--- src/rtl/ppu_pkg.sv ---
// Shared PPU definitions: scheduler state encoding, default raster geometry
// and the saturating line_start counter helper.
package ppu_pkg;

  localparam int PPU_H_PIXELS   = 400;
  localparam int PPU_V_LINES    = 300;
  localparam int PPU_PIPE_DEPTH = 3;
  localparam int PPU_PRELOAD_Y  = 665;

  typedef enum logic [1:0] {
    FRAME_WAIT = 2'd0,
    RENDER     = 2'd1,
    DRAIN      = 2'd2,
    LINE_WAIT  = 2'd3
  } sched_state_t;

  // 2-bit counter that sticks at 3
  function automatic logic [1:0] sat_inc2(input logic [1:0] c, input logic inc);
    return (inc && c != 2'd3) ? c + 2'd1 : c;
  endfunction

endpackage

--- src/rtl/line_render_sched_if.sv ---
// Scan-side inputs and renderer/line-RAM outputs of the line render scheduler.
interface line_render_sched_if;
  logic        line_start;
  logic [10:0] counter_x;
  logic [9:0]  counter_y;
  logic [8:0]  scroll_x_in;
  logic [8:0]  scroll_y_in;
  logic        overrun_clr;
  logic [8:0]  work_x;
  logic [8:0]  work_y;
  logic [8:0]  work_x_scr;
  logic [8:0]  work_y_scr;
  logic        issue_en;
  logic        wr_en;
  logic [9:0]  wr_addr;
  logic        frame_done;
  logic        overrun;

  modport master (
    output line_start, counter_x, counter_y, scroll_x_in, scroll_y_in, overrun_clr,
    input  work_x, work_y, work_x_scr, work_y_scr, issue_en, wr_en, wr_addr,
           frame_done, overrun
  );

  modport slave (
    input  line_start, counter_x, counter_y, scroll_x_in, scroll_y_in, overrun_clr,
    output work_x, work_y, work_x_scr, work_y_scr, issue_en, wr_en, wr_addr,
           frame_done, overrun
  );
endinterface

--- src/rtl/pipe_delay.sv ---
// Fixed-latency shift register; async reset clears every stage so the
// delayed valid drops the moment reset asserts.
module pipe_delay #(
  parameter int WIDTH = 1,
  parameter int DEPTH = 1
) (
  input  logic             vga_clk,
  input  logic             rst_n,
  input  logic [WIDTH-1:0] d,
  output logic [WIDTH-1:0] q
);

  logic [DEPTH-1:0][WIDTH-1:0] sr;

  always_ff @(posedge vga_clk or negedge rst_n) begin
    if (!rst_n) begin
      sr <= '0;
    end else begin
      sr[0] <= d;
      for (int i = 1; i < DEPTH; i++) sr[i] <= sr[i-1];
    end
  end

  assign q = sr[DEPTH-1];

endmodule

--- src/rtl/line_render_sched.sv ---
// Paces background rendering against VGA scan: one render line per two
// scanlines into a double-banked line RAM, line 0 pre-rendered before frame start.
module line_render_sched
  import ppu_pkg::*;
#(
  parameter int H_PIXELS   = PPU_H_PIXELS,
  parameter int V_LINES    = PPU_V_LINES,
  parameter int PIPE_DEPTH = PPU_PIPE_DEPTH,
  parameter int PRELOAD_Y  = PPU_PRELOAD_Y
) (
  input logic                vga_clk,
  input logic                rst_n,
  line_render_sched_if.slave bus
);

  localparam int DCW = (PIPE_DEPTH > 1) ? $clog2(PIPE_DEPTH) : 1;

  sched_state_t   state, state_nxt;
  logic [8:0]     work_x, work_y, scroll_x_sh, scroll_y_sh;
  logic [1:0]     line_cnt, cnt_inc, cnt_nxt;
  logic [DCW-1:0] drain_cnt;
  logic           overrun_q, frame_done_q;
  logic           preload, line_last, drain_last, last_row;
  logic           advance, frame_end, ovr_set, issue_en;
  logic [10:0]    wr_q;

  assign preload    = (bus.counter_y == 10'(PRELOAD_Y)) && (bus.counter_x == '0);
  assign line_last  = (work_x == 9'(H_PIXELS - 1));
  assign drain_last = (drain_cnt == DCW'(PIPE_DEPTH - 1));
  assign last_row   = (work_y >= 9'(V_LINES - 1));
  assign cnt_inc    = sat_inc2(line_cnt, bus.line_start);
  assign issue_en   = (state == RENDER);
  // second scanline arrived before this line finished: scan is about to show stale data
  assign ovr_set    = (state == RENDER || state == DRAIN) && bus.line_start && cnt_inc[1];

  always_comb begin
    state_nxt = state;
    cnt_nxt   = line_cnt;
    advance   = 1'b0;
    frame_end = 1'b0;
    case (state)
      FRAME_WAIT: begin
        cnt_nxt = '0;
        if (preload) state_nxt = RENDER;
      end
      RENDER: begin
        cnt_nxt = cnt_inc;
        if (line_last) state_nxt = DRAIN;
      end
      DRAIN: begin
        cnt_nxt = cnt_inc;
        if (drain_last) begin
          if (cnt_inc[1]) advance = 1'b1;
          else            state_nxt = LINE_WAIT;
        end
      end
      LINE_WAIT: begin
        cnt_nxt = cnt_inc;
        advance = cnt_inc[1];
      end
      default: state_nxt = FRAME_WAIT;
    endcase
    if (advance) begin
      cnt_nxt = '0;
      if (last_row) begin
        state_nxt = FRAME_WAIT;
        frame_end = 1'b1;
      end else begin
        state_nxt = RENDER;
      end
    end
  end

  always_ff @(posedge vga_clk or negedge rst_n) begin
    if (!rst_n) begin
      state        <= FRAME_WAIT;
      line_cnt     <= '0;
      drain_cnt    <= '0;
      work_x       <= '0;
      work_y       <= '0;
      scroll_x_sh  <= '0;
      scroll_y_sh  <= '0;
      frame_done_q <= 1'b0;
      overrun_q    <= 1'b0;
    end else begin
      state        <= state_nxt;
      line_cnt     <= cnt_nxt;
      frame_done_q <= frame_end;
      drain_cnt    <= (state == DRAIN && !drain_last) ? drain_cnt + 1'b1 : '0;

      // scroll is frozen for the whole frame at the preload point
      if (state == FRAME_WAIT && preload) begin
        work_x      <= '0;
        work_y      <= '0;
        scroll_x_sh <= bus.scroll_x_in;
        scroll_y_sh <= bus.scroll_y_in;
      end else if (state == RENDER) begin
        work_x <= line_last ? '0 : work_x + 1'b1;
      end

      if (advance && !last_row) work_y <= work_y + 1'b1;

      if (ovr_set)              overrun_q <= 1'b1;
      else if (bus.overrun_clr) overrun_q <= 1'b0;
    end
  end

  // delayed coordinate lines up with renderer output, so no address math on the write side
  pipe_delay #(.WIDTH(11), .DEPTH(PIPE_DEPTH)) u_wr_dly (
    .vga_clk (vga_clk),
    .rst_n   (rst_n),
    .d       ({issue_en, work_y[0], work_x}),
    .q       (wr_q)
  );

  assign bus.wr_en      = wr_q[10];
  assign bus.wr_addr    = wr_q[9:0];
  assign bus.issue_en   = issue_en;
  assign bus.work_x     = work_x;
  assign bus.work_y     = work_y;
  assign bus.work_x_scr = work_x + scroll_x_sh;
  assign bus.work_y_scr = work_y + scroll_y_sh;
  assign bus.frame_done = frame_done_q;
  assign bus.overrun    = overrun_q;

endmodule

--- src/flat_wrapper.sv ---
// flat-port wrapper written by rule: the top's interface ports become plain ports
module line_render_sched_flat import ppu_pkg::*;
#(
  parameter int H_PIXELS   = PPU_H_PIXELS,
  parameter int V_LINES    = PPU_V_LINES,
  parameter int PIPE_DEPTH = PPU_PIPE_DEPTH,
  parameter int PRELOAD_Y  = PPU_PRELOAD_Y
)
  (vga_clk, rst_n, bus_line_start, bus_counter_x, bus_counter_y, bus_scroll_x_in, bus_scroll_y_in, bus_overrun_clr, bus_work_x, bus_work_y, bus_work_x_scr, bus_work_y_scr, bus_issue_en, bus_wr_en, bus_wr_addr, bus_frame_done, bus_overrun);
  line_render_sched_if bus_i ();
  input logic vga_clk;
  input logic rst_n;
  input wire logic [$bits(bus_i.line_start)-1:0] bus_line_start;
  input wire logic [$bits(bus_i.counter_x)-1:0] bus_counter_x;
  input wire logic [$bits(bus_i.counter_y)-1:0] bus_counter_y;
  input wire logic [$bits(bus_i.scroll_x_in)-1:0] bus_scroll_x_in;
  input wire logic [$bits(bus_i.scroll_y_in)-1:0] bus_scroll_y_in;
  input wire logic [$bits(bus_i.overrun_clr)-1:0] bus_overrun_clr;
  output wire logic [$bits(bus_i.work_x)-1:0] bus_work_x;
  output wire logic [$bits(bus_i.work_y)-1:0] bus_work_y;
  output wire logic [$bits(bus_i.work_x_scr)-1:0] bus_work_x_scr;
  output wire logic [$bits(bus_i.work_y_scr)-1:0] bus_work_y_scr;
  output wire logic [$bits(bus_i.issue_en)-1:0] bus_issue_en;
  output wire logic [$bits(bus_i.wr_en)-1:0] bus_wr_en;
  output wire logic [$bits(bus_i.wr_addr)-1:0] bus_wr_addr;
  output wire logic [$bits(bus_i.frame_done)-1:0] bus_frame_done;
  output wire logic [$bits(bus_i.overrun)-1:0] bus_overrun;
  assign bus_i.line_start = bus_line_start;
  assign bus_i.counter_x = bus_counter_x;
  assign bus_i.counter_y = bus_counter_y;
  assign bus_i.scroll_x_in = bus_scroll_x_in;
  assign bus_i.scroll_y_in = bus_scroll_y_in;
  assign bus_i.overrun_clr = bus_overrun_clr;
  assign bus_work_x = bus_i.work_x;
  assign bus_work_y = bus_i.work_y;
  assign bus_work_x_scr = bus_i.work_x_scr;
  assign bus_work_y_scr = bus_i.work_y_scr;
  assign bus_issue_en = bus_i.issue_en;
  assign bus_wr_en = bus_i.wr_en;
  assign bus_wr_addr = bus_i.wr_addr;
  assign bus_frame_done = bus_i.frame_done;
  assign bus_overrun = bus_i.overrun;
  line_render_sched #(.H_PIXELS(H_PIXELS), .V_LINES(V_LINES), .PIPE_DEPTH(PIPE_DEPTH), .PRELOAD_Y(PRELOAD_Y)) u_core (.vga_clk(vga_clk), .rst_n(rst_n), .bus(bus_i));
endmodule
--- config.mk ---
export PLATFORM = ihp-sg13g2
export DESIGN_NAME = line_render_sched_flat
export DESIGN_NICKNAME = d
export VERILOG_FILES = /design/src/rtl/ppu_pkg.sv /design/src/rtl/line_render_sched_if.sv /design/src/rtl/pipe_delay.sv /design/src/rtl/line_render_sched.sv /design/src/flat_wrapper.sv
export SDC_FILE = /design/constraint.sdc
export NUM_CORES = 1
export LEC_CHECK = 0
export BUFFER_PORTS_ARGS = -buffer_cell sg13g2_buf_2
export CORE_MARGIN = 17
export CORE_UTILIZATION = 45
export DETAILED_ROUTE_END_ITERATION = 16
export MAX_ROUTING_LAYER = Metal4
export PLACE_DENSITY = 0.69
export REMOVE_ABC_BUFFERS = 1
export SLEW_MARGIN = 0
export SYNTH_ARGS = -nofsm -noshare
export SYNTH_HDL_FRONTEND = slang
export SYNTH_SLANG_ARGS = --single-unit
export TNS_END_PERCENT = 100
--- constraint.sdc ---
create_clock -name vga_clk -period 1.85 [get_ports vga_clk]
set_clock_uncertainty 0.15 [all_clocks]
set_input_delay 0.37 -clock vga_clk [delete_from_list [all_inputs] [get_ports vga_clk]]
set_output_delay 0.37 -clock vga_clk [all_outputs]
set_load 0.02 [all_outputs]
* Word level (Yosys, flattened, before mapping) *
Cells that the tools add are included.

storage, ports and cells
  register bits after elaboration = 77
  bits of input ports = 43
  output and inout port bits = 50
  word-level logic and storage cells = 73

operators by class
  $add $sub $neg = 6
  magnitude comparators = 1
  equality and inequality tests = 12
  multiplexer cells = 23
  reduce and logical (&&, ||, !) cells = 18

operators by type and width
  cell                                                 number
  2-to-1 mux 9 bit                                     5
  adder 9 x 1 -> 9 bit, second input constant          2
  adder 9 bit                                          2
  2-to-1 mux 2 bit                                     8
  != test 3 x 1 -> 1 bit, second input constant        4
  zero test 11 bit                                     1
  equality test 10 bit, second input constant          1
  equality test 9 bit, second input constant           1
  >= comparator 9 bit, second input constant           1
  logical AND 1 bit                                    7
  2-to-1 mux 1 bit                                     7
  equality test 2 bit, second input constant           3
  case mux 2 bit (3 select lines)                      1
  nonzero test 2 bit                                   3
  AND reduction 5 bit                                  1
  adder 2 x 1 -> 2 bit, second input constant          2
  case mux 2 bit (2 select lines)                      1
  nonzero test 4 bit                                   1
  != test 3 bit, second input constant                 1
  OR reduction 3 bit                                   1
  equality test 2 x 1 -> 1 bit, second input constant  1
  zero test 1 bit                                      2
  zero test 2 bit                                      1
  != test 2 bit, second input constant                 1
  2 further kinds                                      2

* Logic depth before layout (Yosys ltp) *
Gate-level depths: netlist (run 1).

  depth after elaboration = 8
  mapped depth = 9
  mapped depth without buffers = 7

* Hierarchy *
Synthesis (run 1) repeated with hierarchy kept, for this count alone.

second synthesis, totals
  cells, all modules = 361
  area total of the unflattened synthesis = 6602.5 µm²

by module, submodules not included
  module             instances  cells an instance  area each (µm²)  seq. area each (µm²)
  line_render_sched  1          317                4906.1           2155.5
  pipe_delay         1          44                 1696.5           1616.6

* Least setup slack after synthesis (run 1) *
Ideal clock, no wire load.

  path kind = register -> output
  from = register u_core.work_y[0], in the netlist u_core.bus.work_y[0]
  to = output port bus_work_y_scr[8]
  arrival = 1231 ps
  data required time = 1330 ps
  slack = 99 ps
  cell stages (with the launch flop) = 9
  buffers on the path = 1
  path through = dfrbpq_1 -> buf_8 -> a22oi_1 -> nor3_1 -> a21o_1 -> nand3_1 -> nand2_1 -> o21ai_1 -> a221oi_1

on the way
  word-level cells in the longest chain between the ends = 1

ends and longest elaborated chain
  what                      RTL line                  text
  start: declaration        line_render_sched.sv:19   logic [8:0] work_x, work_y, scroll_x_sh, scroll_y_sh;
  start signal: assignment  line_render_sched.sv:101  if (advance && !last_row) work_y <= work_y + 1'b1;
  adder 9 bit               line_render_sched.sv:122  assign bus.work_y_scr = work_y + scroll_y_sh;
  end: declaration          flat_wrapper.sv:22        output wire logic [$bits(bus_i.work_y_scr)-1:0] bus_work_y_scr;

No other way between the ends.

* Worst setup path in the final report (run 1) *
  from = register u_core.work_x[1], in the netlist u_core.bus.work_x[1]
  to = output port bus_work_x_scr[6]

on the way
  word-level cells in the longest chain between the ends = 1

ends and longest elaborated chain
  what                      RTL line                  text
  start: declaration        line_render_sched.sv:19
  start signal: assignment  line_render_sched.sv:98   work_x <= line_last ? '0 : work_x + 1'b1;
  adder 9 bit               line_render_sched.sv:121  assign bus.work_x_scr = work_x + scroll_x_sh;
  end: declaration          flat_wrapper.sv:21        output wire logic [$bits(bus_i.work_x_scr)-1:0] bus_work_x_scr;

No other way between the ends.

==> results of run 1 <==
## area by class of cell
cell class / instances / area (um^2) / share of cell area
clock inverter: 3 / 16.3 / 0.00199
inverter: 11 / 61.7 / 0.00751
timing repair buffer: 156 / 1340 / 0.163
clock buffer: 17 / 392 / 0.0477
sequential: 77 / 3790 / 0.462
multi-input combinational: 241 / 2610 / 0.318
## worst paths after layout
kind | from | end | depth (start not counted)
max | u_core.bus.work_x[1]$_DFFE_PN0P_ | bus_work_x_scr[6] | 9
min | bus_overrun_clr | u_core.bus.overrun$_DFFE_PN0P_ | 2
max reg2reg | u_core.bus.work_y[1]$_DFFE_PN0P_ | u_core.bus.work_y[2]$_DFFE_PN0P_ | 10
min reg2reg | u_core.u_wr_dly.sr[14]$_DFF_PN0_ | u_core.u_wr_dly.q[3]$_DFF_PN0_ | 0
max in group asynchronous | rst_n | u_core.u_wr_dly.sr[14]$_DFF_PN0_ | 4
min in group asynchronous | rst_n | u_core.scroll_y_sh[6]$_DFFE_PN0P_ | 1
## repair_timing
action / CTS / global route
setup buffers: 12 / 12
cloned: 0 / 0
resized for setup: 15 / 11
pin swaps: 15 / 13
setup endpoints to repair: 7 / 9
## layer usage
metal | up-vias | wire length [um] | global-route usage
Metal4 | 0 | 77 | 0
Metal2 | 1255 | 7030 | 0.183
Metal3 | 24 | 4620 | 0.0953
Metal5 | - | 0 | -
Metal1 | 1559 | - | -
## metrics by stage
step,total power [uW],worst slack [ns],utilization,cells,setup TNS [ns]
after global placement,3360,0.151,0.532,465,0
final,4430,-0.172,0.577,505,-1.04
after global routing,4620,-0.329,0.577,505,-2.35
after CTS,4470,-0.162,0.570,497,-0.741
after detailed placement,3370,0.137,0.533,466,0
after floorplan,3040,-0.432,-,329,-10.64
## power by group through the flow
stage                     combinational [uW]  sequential, uW  clock (uW)
after CTS                                703            2660        1100
after global routing                     782            2680        1160
after global placement                   686            2670           0
final                                    704            2660        1070
after floorplan                          262            2780           0
after detailed placement                 689            2680           0
## registers in the layout, indices dropped and copies added (netlist names), 9 cells and up
name and cells:
u_core.scroll_x_sh 9, u_core.bus.work_x 9, u_core.scroll_y_sh 9, u_core.u_wr_dly.sr 22, u_core.u_wr_dly.q 11, u_core.bus.work_y 9
## cell usage in the layout (no fill, tap or decap), drive strengths merged, types with 4 or more instances in the layout
cell,instances
dfrbpq,77
nand4,4
nor2,28
nand2b,7
buf,173
nor3,8
a221oi,4
inv,14
a22oi,4
nor2b,9
nor4,5
xnor2,24
nand3,10
mux2,16
nand2,30
a21oi,20
and2,5
a21o,8
nand3b,4
o21ai,33
or2,9
xor2,10
## cell families (layout without fill, tap and decap cells)
logic type | after synthesis | in the layout | share of synthesized area
xor gates and xnor gates | 34 | 34 | 0.0736
DFF | 77 | 77 | 0.563
AOI/OAI and AO/OA | 69 | 69 | 0.103
muxes | 16 | 16 | 0.0441
buffers and inverters | 35 | 187 | 0.0560
and+or+nand+nor | 122 | 122 | 0.161
## critical path, delay by kind of cell (launching register included)
kind	cells	cell delay [ns]
flops	1	0.20
compound gates	5	0.47
xor+xnor	1	0.10
buf+inv	2	0.22
simple gates	1	0.17
==> results by group, run 1 <==
Synth
  – Post-synthesis sequential element count: 77
  – Yosys top cell area share: 0.563
  – Yosys warns: 1
  – Post-synthesis sequential area ratio: 0.563
  – Synth Flop Type: dfrbpq_1
  – Yosys top cell by area: dfrbpq_1
  – Leading cell types by total area after synthesis: dfrbpq_1 (56%), xnor2_1 (5.2%), o21ai_1 (4.5%), mux2_1 (3.5%), nand2_1 (3.2%)
  – Mapped Area: 6700 um^2
  – Synth unique cells: 32
  – Syn Area/Cell: 19.0 um^2
  – Gate Count Post-Synth: 353
  – Most common library cells after synthesis: dfrbpq_1 (77), o21ai_1 (33), nand2_1 (30)
  – Most frequent cell after synthesis: dfrbpq_1

Clock tree
  – Inserted Clock Buffers: 17
  – Hold Buf Count CTS: 0
  – Root Buffer: buf_4
  – TritonCTS clock tree: done
  – Clock tree buffer depth: 2
  – Clock insertion delay at the later pin of the skew report: 0.33 ns
  – CTS H-Tree Depth: 4
  – Clock slew at reported path FFs: 0.03 ns
  – CTS Sinks: 77

Power
  – Combinational share of power: 0.159
  – Max IR drop VDD: 8.43 mV
  – Seq pwr share: 0.600
  – Clock network power share: 0.241
  – Lkg Pwr: 0.428 uW
  – Net Sw Power: 915 uW
  – Sw frac: 0.207
  – Int Pwr: 3510 uW
  – Pwr Density: 540 nW/um^2

STA
  – Slew margin rel.: 0.913
  – Final hold vios: 0
  – Fin crit share: 1.09
  – Fin. max-slew vios: 0
  – Max-fanout violation count: 1
  – Fmax: 494 MHz
  – Final hold slack: 0.0349 ns
  – Setup violators final: 9
  – RSZ-0062 raised after global routing: true
  – Worst Setup Slack, final: -0.172 ns
  – Tightest Pin Transition: 0.217 ns
  – Tmin final: 2.02 ns

Detailed routing
  – DRC violations left: 0
  – Per-cell routed wire length: 23.2 um
  – Antenna Violating Nets Remaining: 0
  – Via Count: 2838
  – Detailed Routing Iterations Pass 1: 4
  – Detailed router's first-iteration violation count: 144
  – DRT Wirelength: 11700 um
  – DR vias/cell: 5.62

Place
  – Post-DP Area: 7580 um^2
  – # port buffers: 92
  – GPL Wtd Cong: 0.620
  – Hpwl dp: 8990 um

Final layout
  – Final instance area: 8210 um^2
  – Synth-to-Final Area Change: 22.5%
  – Nets: 547
  – Share of cells above drive strength 1: 0.297
  – Filler cell count: 766
  – # diodes: 0

Setup path
  – Critical-path maximum fanout: 4
  – Critical Path RT: 1.33 ns
  – Cells along the critical path: a22oi_1, o21ai_1, nand3_1, buf_1, a21oi_2, o21ai_1, a21oi_1, xnor2_1, buf_2
  – Startpoint types: flop
  – CP arrival: 1.50 ns
  – CP Capture Type: primary output
  – CP max stage cell: dfrbpq_2
  – Worst path most repeated cell: o21ai_1
  – Largest stage delay on the critical path: 0.20 ns
  – Setup Crit Path Kind: reg2out
  – R2R Setup Slk: 0.13 ns

GRT
  – Vias in the first global route: 2897
  – Initial antenna violation count: 0
  – All-Layer GR Usage: 0.0929
  – First-pass GRT wire length: 18600 um
  – Total gr overflow: 0
  – Pin count of the biggest net entering global routing: 17

Floorplan
  – Tap cells: 0
  – FP Rows: 31
  – Initial core utilization: 0.471
  – Die ar.: 24300 um^2
  – Core area: 14200 um^2
  – Die width: 156 um
  – Ports: 93
  – Die Y: 156 um

Run status
  – Status: complete, but fails checks
  – Failing checks: max-fanout violations, negative setup slack

Flow run
  – Max cap viols: 0

Hold path
  – Hold WC Path Type: in2reg
No activity file was read; power rests on OpenSTA's default activity.
==> inputs of run 2 (changes only) <==
--- a/config.mk
+++ b/config.mk
@@ -8,7 +8,9 @@
 export BUFFER_PORTS_ARGS = -buffer_cell sg13g2_buf_2
 export CORE_MARGIN = 17
 export CORE_UTILIZATION = 45
+export CTS_BUF_LIST = sg13g2_buf_16
 export DETAILED_ROUTE_END_ITERATION = 16
+export HOLD_SLACK_MARGIN = 0.02
 export MAX_ROUTING_LAYER = Metal4
 export PLACE_DENSITY = 0.69
 export REMOVE_ABC_BUFFERS = 1
==> run 2 against run 1 <==
  * The run still ends with max-fanout violations, negative setup slack unresolved
  * Sequential power hardly changed
  * Count of clock-buffer cells in the layout unchanged
  * Final cell count is 0.79% higher
  * Design area is 4.8% higher
  * Sequential share of layout area is 2.1 points lower
  * Combinational power is 1% higher
  * Worst setup slack gained 0.13 ns
  * Sequential cell count stayed put
  * Critical endpoint unchanged
==> results by group, run 2 (synthesis results as in run 1) <==
STA
  – Fmax: 530 MHz (+7.1%)
  – Slew margin rel.: 0.906 (-0.00703)
  – Fin. max-slew vios: 0 (unchanged)
  – RSZ-0062 raised after global routing: true
  – Fin crit share: 1.02 (-0.0725)
  – Setup violators final: 2 (-7)
  – Worst Setup Slack, final: -0.0382 ns (+0.134 ns)
  – Max-fanout violation count: 1 (unchanged)
  – Final hold vios: 0 (unchanged)
  – Tightest Pin Transition: 0.235 ns (+0.0176 ns)
  – Tmin final: 1.89 ns (-0.134 ns)

Place
  – # port buffers: 92 (unchanged)
  – Post-DP Area: 7580 um^2 (unchanged)
  – GPL Wtd Cong: 0.620 (unchanged)
  – Place WS: 0.137 ns (unchanged)
  – Hpwl dp: 8990 um (unchanged)

GRT
  – First-pass GRT wire length: 18900 um (+1.5%)
  – All-Layer GR Usage: 0.0955 (+0.00256)
  – Pin count of the biggest net entering global routing: 17 (unchanged)
  – Vias in the first global route: 2896 (-0.035%)
  – Total gr overflow: 0 (unchanged)
  – Initial antenna violation count: 0 (unchanged)

Detailed routing
  – Metal3 routed WL: 4700 um (+1.8%)
  – Via Count: 2854 (+0.56%)
  – DR vias/cell: 5.61 (-0.23%)
  – Per-cell routed wire length: 23.6 um (+1.5%)
  – Detailed Routing Iterations Pass 1: 4 (unchanged)
  – Detailed router's first-iteration violation count: 139 (-3.5%)
  – Metal4 WL post-DR: 220 um (+190%)
  – Antenna Violating Nets Remaining: 0 (unchanged)
  – DRT Wirelength: 12000 um (+2.3%)
  – Metal2 WL: 7080 um (+0.67%)
  – DRC violations left: 0 (unchanged)

Floorplan
  – Die Y: 156 um (unchanged)
  – Ports: 93 (unchanged)
  – Core area: 14200 um^2 (unchanged)
  – Die width: 156 um (unchanged)
  – FP Rows: 31 (unchanged)
  – Tap cells: 0 (unchanged)
  – Initial core utilization: 0.471 (unchanged)
  – Die ar.: 24300 um^2 (unchanged)

Power
  – Max IR drop VDD: 11.3 mV (+34%)
  – Lkg Pwr: 0.415 uW (-2.9%)
  – Pwr Density: 609 nW/um^2 (+13%)

Final layout
  – Nets: 551 (+0.73%)
  – Largest register by flop count: u_core.u_wr_dly.sr
  – Commonest non-fill, non-tap cell in the layout: buf_2
  – Share of cells above drive strength 1: 0.285 (-0.0122)
  – Filler cell count: 732 (-4.4%)
  – Synth-to-Final Area Change: 28.3%
  – Seq. cell area: 3790 um^2 (unchanged)
  – Commonest cells after routing, fill and taps aside: buf_2 (98), dfrbpq_1 (67), buf_1 (60), o21ai_1 (33), nand2_1 (27)
  – # diodes: 0 (unchanged)
  – Footprint of the multi-input gates: 2600 um^2 (-0.62%)
  – Max FFs per register: 22 (unchanged)
  – Final instance area: 8600 um^2 (+4.8%)

Clock tree
  – Inserted Clock Buffers: 17 (unchanged)
  – Root Buffer: buf_16
  – Clock tree buffer depth: 2 (unchanged)
  – Hold Buf Count CTS: 0 (unchanged)
  – CTS H-Tree Depth: 4 (unchanged)
  – Clock insertion delay at the later pin of the skew report: 0.21 ns (-0.12 ns)
  – Clock slew at reported path FFs: 0.02 ns (about the same)
  – TritonCTS clock tree: done
  – CTS Sinks: 77 (unchanged)

Setup path
  – CP max stage cell: dfrbpq_2
  – Startpoint types: flop
  – Largest stage delay on the critical path: 0.19 ns (about the same)
  – Setup Crit Path Kind: reg2out
  – Buf/Inv on CP: 2 (unchanged)
  – CP Capture Type: primary output
  – Critical Path RT: 1.33 ns (about the same)
  – Cells along the critical path: a22oi_1, o21ai_1, nand3_1, buf_1, a21oi_2, o21ai_1, a21oi_2, xnor2_1, buf_2
  – CP delay by family, top: compound AO/OA/AOI/OAI gates
  – Critical-path maximum fanout: 4 (unchanged)
  – CP arrival: 1.37 ns (-0.13 ns)

Run status
  – Failing checks: max-fanout violations, negative setup slack
  – Status: complete, but fails checks

Flow run
  – Max cap viols: 0 (unchanged)

Hold path
  – Hold WC Path Type: reg2reg
run 2: per-layer routing:
metal,track usage,part of all wire,up-vias
Metal1,-,-,1564
Metal2,0.189,0.59,1240
Metal3,0.0972,0.39,50
Metal4,0,0.018,0
Metal5,-,0,-
run 2: layout make-up:
type	count	share of cell area
inverters	11	0.00717
multi-input cells	241	0.302
clock buffers	17	0.0897
repair buffers	160	0.158
flip-flops and latches	77	0.441
clock inverters	3	0.00190
run 2: path summary, 6_finish.rpt:
kind	startpoint	to	slack, ns	cells after the start
worst max-delay path	u_core.bus.work_x[1]$_DFFE_PN0P_	bus_work_x_scr[6]	-0.04	9
worst min register to register	u_core.u_wr_dly.sr[10]$_DFF_PN0_	u_core.u_wr_dly.sr[21]$_DFF_PN0_	0.04	0
min in group asynchronous	rst_n	u_core.scroll_y_sh[6]$_DFFE_PN0P_	0.27	1
worst min-delay path	u_core.u_wr_dly.sr[10]$_DFF_PN0_	u_core.u_wr_dly.sr[21]$_DFF_PN0_	0.04	0
max in group asynchronous	rst_n	u_core.bus.work_x[2]$_DFFE_PN0P_	0.69	4
worst max register to register	u_core.bus.work_y[1]$_DFFE_PN0P_	u_core.bus.work_y[2]$_DFFE_PN0P_	0.13	10
run 2: stage by stage:
step / util / setup TNS [ns] / power (uW) / std cells / hold WS, ns
finish: 0.604 / -0.0481 / 5240 / 509 / 0.0352
CTS: 0.594 / -0.106 / 5260 / 493 / 0.0231
floorplan: - / -10.64 / 3040 / 329 / 0.0336
global route: 0.604 / -0.911 / 5430 / 509 / 0.0209
detailed placement: 0.533 / 0 / 3370 / 466 / 0.0342
global placement: 0.532 / 0 / 3360 / 465 / 0.0344
run 2: what timing repair did:
| item | CTS | global route |
|---|---|---|
| setup buffers | 7 | 19 |
| resized for setup | 9 | 12 |
| setup endpoints to repair | 5 | 6 |
| pin swaps | 10 | 14 |
run 2: power breakdown:
group	switching [uW]	internal, uW
combinational	423	290
clock	539	1330
sequential	81.2	2580
==> inputs of run 3 (changes only) <==
--- a/config.mk
+++ b/config.mk
@@ -5,7 +5,7 @@
 export SDC_FILE = /design/constraint.sdc
 export NUM_CORES = 1
 export LEC_CHECK = 0
-export BUFFER_PORTS_ARGS = -buffer_cell sg13g2_buf_2
+export BUFFER_PORTS_ARGS = -buffer_cell sg13g2_buf_4
 export CORE_MARGIN = 17
 export CORE_UTILIZATION = 45
 export CTS_BUF_LIST = sg13g2_buf_16
==> run 3 against run 2 <==
  * The flow still finishes with violations (max-fanout violations, negative setup slack)
  * Wire length decreased by 0.68%
  * Final cell count rose by 0.59%
  * Count of clock-buffer cells in the layout unchanged
  * Highest routed layer unchanged
  * Sequential share of layout area shrank 2.6 points
  * Fmax shrank 1.7%
  * Critical endpoint is now bus_work_x_scr[3]
==> results by group, run 3 (synthesis results as in run 1) <==
Run status
  – Status: complete, but fails checks
  – Failing checks: max-fanout violations, negative setup slack

Final layout
  – Commonest cells after routing, fill and taps aside: buf_4 (92), dfrbpq_1 (68), buf_1 (65), o21ai_1 (33), nand2_1 (28)
  – Core Util, Final: 0.642 (+0.0372)
  – Nets: 554 (+0.54%)
  – Max FFs per register: 22 (unchanged)
  – # diodes: 0 (unchanged)
  – Non-filler cells, final: 512 (+0.59%)
  – Largest register by flop count: u_core.u_wr_dly.sr
  – Commonest non-fill, non-tap cell in the layout: buf_4
  – Share of cells above drive strength 1: 0.279 (-0.00558)
  – Synth-to-Final Area Change: 36.2%

Hold path
  – Cells on Worst Hold Path: 0 (unchanged)
  – Hold_sp: u_core.u_wr_dly.sr[5]$_DFF_PN0_
  – Hold EP: u_core.u_wr_dly.sr[16]$_DFF_PN0_
  – Hold WC Path Type: reg2reg

Floorplan
  – Die ar.: 24300 um^2 (unchanged)
  – Core area: 14200 um^2 (unchanged)
  – Ports: 93 (unchanged)
  – Die width: 156 um (unchanged)
  – Initial core utilization: 0.471 (unchanged)
  – FP Rows: 31 (unchanged)
  – Tap cells: 0 (unchanged)
  – Die Y: 156 um (unchanged)

Place
  – # port buffers: 92 (unchanged)
  – Hpwl dp: 9090 um (+1.1%)
  – Placed cells: 461 (-1.1%)
  – GPL Wtd Cong: 0.615 (-0.77%)

STA
  – Setup violators final: 5 (+3)
  – Final hold vios: 0 (unchanged)
  – Max-fanout violation count: 1 (unchanged)
  – RSZ-0062 raised after global routing: true
  – Fin. max-slew vios: 0 (unchanged)
  – Tightest Pin Transition: 0.249 ns (+0.0147 ns)
  – Fin crit share: 1.04 (+0.0174)
  – Setup TNS: -0.207 ns (-0.159 ns)
  – Slew margin rel.: 0.901 (-0.00586)
  – Fmax: 521 MHz (-1.7%)
  – Tmin final: 1.92 ns (+0.0323 ns)
  – Worst Setup Slack, final: -0.0705 ns (-0.0323 ns)
  – Final hold slack: 0.0366 ns (+0.00140 ns)

Clock tree
  – CTS H-Tree Depth: 4 (unchanged)
  – Clock slew at reported path FFs: 0.02 ns (about the same)
  – Hold Buf Count CTS: 0 (unchanged)
  – Clock tree buffer depth: 2 (unchanged)
  – TritonCTS clock tree: done
  – CTS Sinks: 77 (unchanged)
  – Root Buffer: buf_16
  – Inserted Clock Buffers: 17 (unchanged)
  – Clock insertion delay at the later pin of the skew report: 0.21 ns (about the same)

Power
  – Lkg Pwr: 0.397 uW (-4.5%)
  – Seq pwr share: 0.499 (-0.009)
  – Sw frac: 0.195 (-0.00380)
  – Combinational share of power: 0.152 (+0.016)
  – Int Pwr: 4290 uW (+2.2%)
  – Net Sw Power: 1040 uW (-0.25%)
  – Clock network power share: 0.348 (-0.008)
  – Max IR drop VDD: 8.14 mV (-28%)
  – Pwr Density: 584 nW/um^2 (-4.2%)

Setup path
  – CP arrival: 1.40 ns (+0.03 ns)
  – Largest stage delay on the critical path: 0.19 ns (about the same)
  – CP Capture Type: primary output
  – Worst path most repeated cell: buf_1
  – CP max stage cell: dfrbpq_2
  – Buf/Inv on CP: 8 (+6)
  – CP delay by family, top: buffers and inverters
  – Cells along the critical path: a22oi_1, o21ai_1, buf_1, buf_1, buf_1, buf_1, buf_1, buf_1, buf_1, nand2_1, xnor2_1, buf_4
  – FF-to-FF Start: u_core.bus.work_y[1]$_DFFE_PN0P_
  – WP depth: 12 (+3)
  – R2R Setup Slk: 0.20 ns (+0.07 ns)
  – Setup Crit Path Kind: reg2out
  – Critical Path RT: 1.33 ns (about the same)
  – Critical R2R Capture: u_core.bus.work_y[3]$_DFFE_PN0P_
  – Reg2Reg Depth: 9 (-1)
  – Startpoint types: flop
  – Critical-path maximum fanout: 3 (-1)

Detailed routing
  – Antenna Violating Nets Remaining: 0 (unchanged)
  – DRT Wirelength: 11900 um (-0.68%)
  – Per-cell routed wire length: 23.3 um (-1.3%)
  – Detailed Routing Iterations Pass 1: 4 (unchanged)
  – Via Count: 2883 (+1.0%)
  – DR vias/cell: 5.63 (+0.42%)
  – DRC violations left: 0 (unchanged)
  – Detailed router's first-iteration violation count: 193 (+39%)

Flow run
  – Max cap viols: 0 (unchanged)

GRT
  – All-Layer GR Usage: 0.0954 (about the same)
  – Pin count of the biggest net entering global routing: 17 (unchanged)
  – Initial antenna violation count: 0 (unchanged)
  – Total gr overflow: 0 (unchanged)
  – Vias in the first global route: 2926 (+1.0%)
  – First-pass GRT wire length: 18900 um (+0.23%)
run 3: cell count changes in the layout (fill, tap and decap cells not counted), moves of 2 or more:
cell and change:
buf_2 -94, buf_4 +91, nor2_1 -2, nor2_2 +2, buf_1 +5
run 3: repair_timing:
| item | CTS | global route |
|---|---|---|
| pin swaps | 15 | 15 |
| cloned | 0 | 0 |
| endpoints found under the setup margin | 5 | 8 |
| hold endpoints to repair | 0 | 0 |
| gates resized for setup | 16 | 5 |
| setup buffers | 18 | 16 |
run 3: stage by stage:
stage | power, uW | cell area [um^2] | setup WS [ns]
final | 5330 | 9130 | -0.0705
after global routing | 5520 | 9130 | -0.184
after CTS | 5360 | 9010 | -0.0249
after detailed placement | 3480 | 8050 | 0.0698
after global placement | 3460 | 8050 | 0.131
after floorplan | 3040 | 6390 | -0.432
run 3: how the worst max path moves through the flow:
stage	startpoint	to
3_3_place_gp	bus_counter_y[9]	u_core.bus.work_x[3]$_DFFE_PN0P_
2_1_floorplan	bus_counter_y[9]	u_core.bus.work_y[6]$_DFFE_PN0P_
3_5_place_dp	bus_counter_y[9]	u_core.bus.work_x[3]$_DFFE_PN0P_
5_1_grt	u_core.scroll_x_sh[1]$_DFFE_PN0P_	bus_work_x_scr[3]
4_1_cts	u_core.scroll_y_sh[1]$_DFFE_PN0P_	bus_work_y_scr[7]
6_report	u_core.bus.work_x[1]$_DFFE_PN0P_	bus_work_x_scr[3]
run 3: power by group through the flow:
stage / Clock [uW] / Combinational, uW / Sequential [uW]
2_1_floorplan: 0 / 262 / 2780
3_3_place_gp: 0 / 790 / 2680
3_5_place_dp: 0 / 800 / 2680
4_1_cts: 1890 / 812 / 2670
5_1_grt: 1950 / 888 / 2680
6_report: 1860 / 811 / 2660
run 3: cell type report:
cell class / count / area, um^2
flip-flops and latches: 77 / 3790
inverters: 11 / 61.7
multi-input cells: 241 / 2600
clock buffers: 17 / 771
repair buffers: 163 / 1890
fillers: 675 / 5100
clock inverters: 3 / 16.3
run 3: layer usage:
metal   vias to the layer above  wire length (um)  global-route usage
Metal1                     1571                 -                   -
Metal2                     1282              7040               0.187
Metal3                       30              4730              0.0983
Metal4                        0               159                   0
Metal5                        -                 0                   -
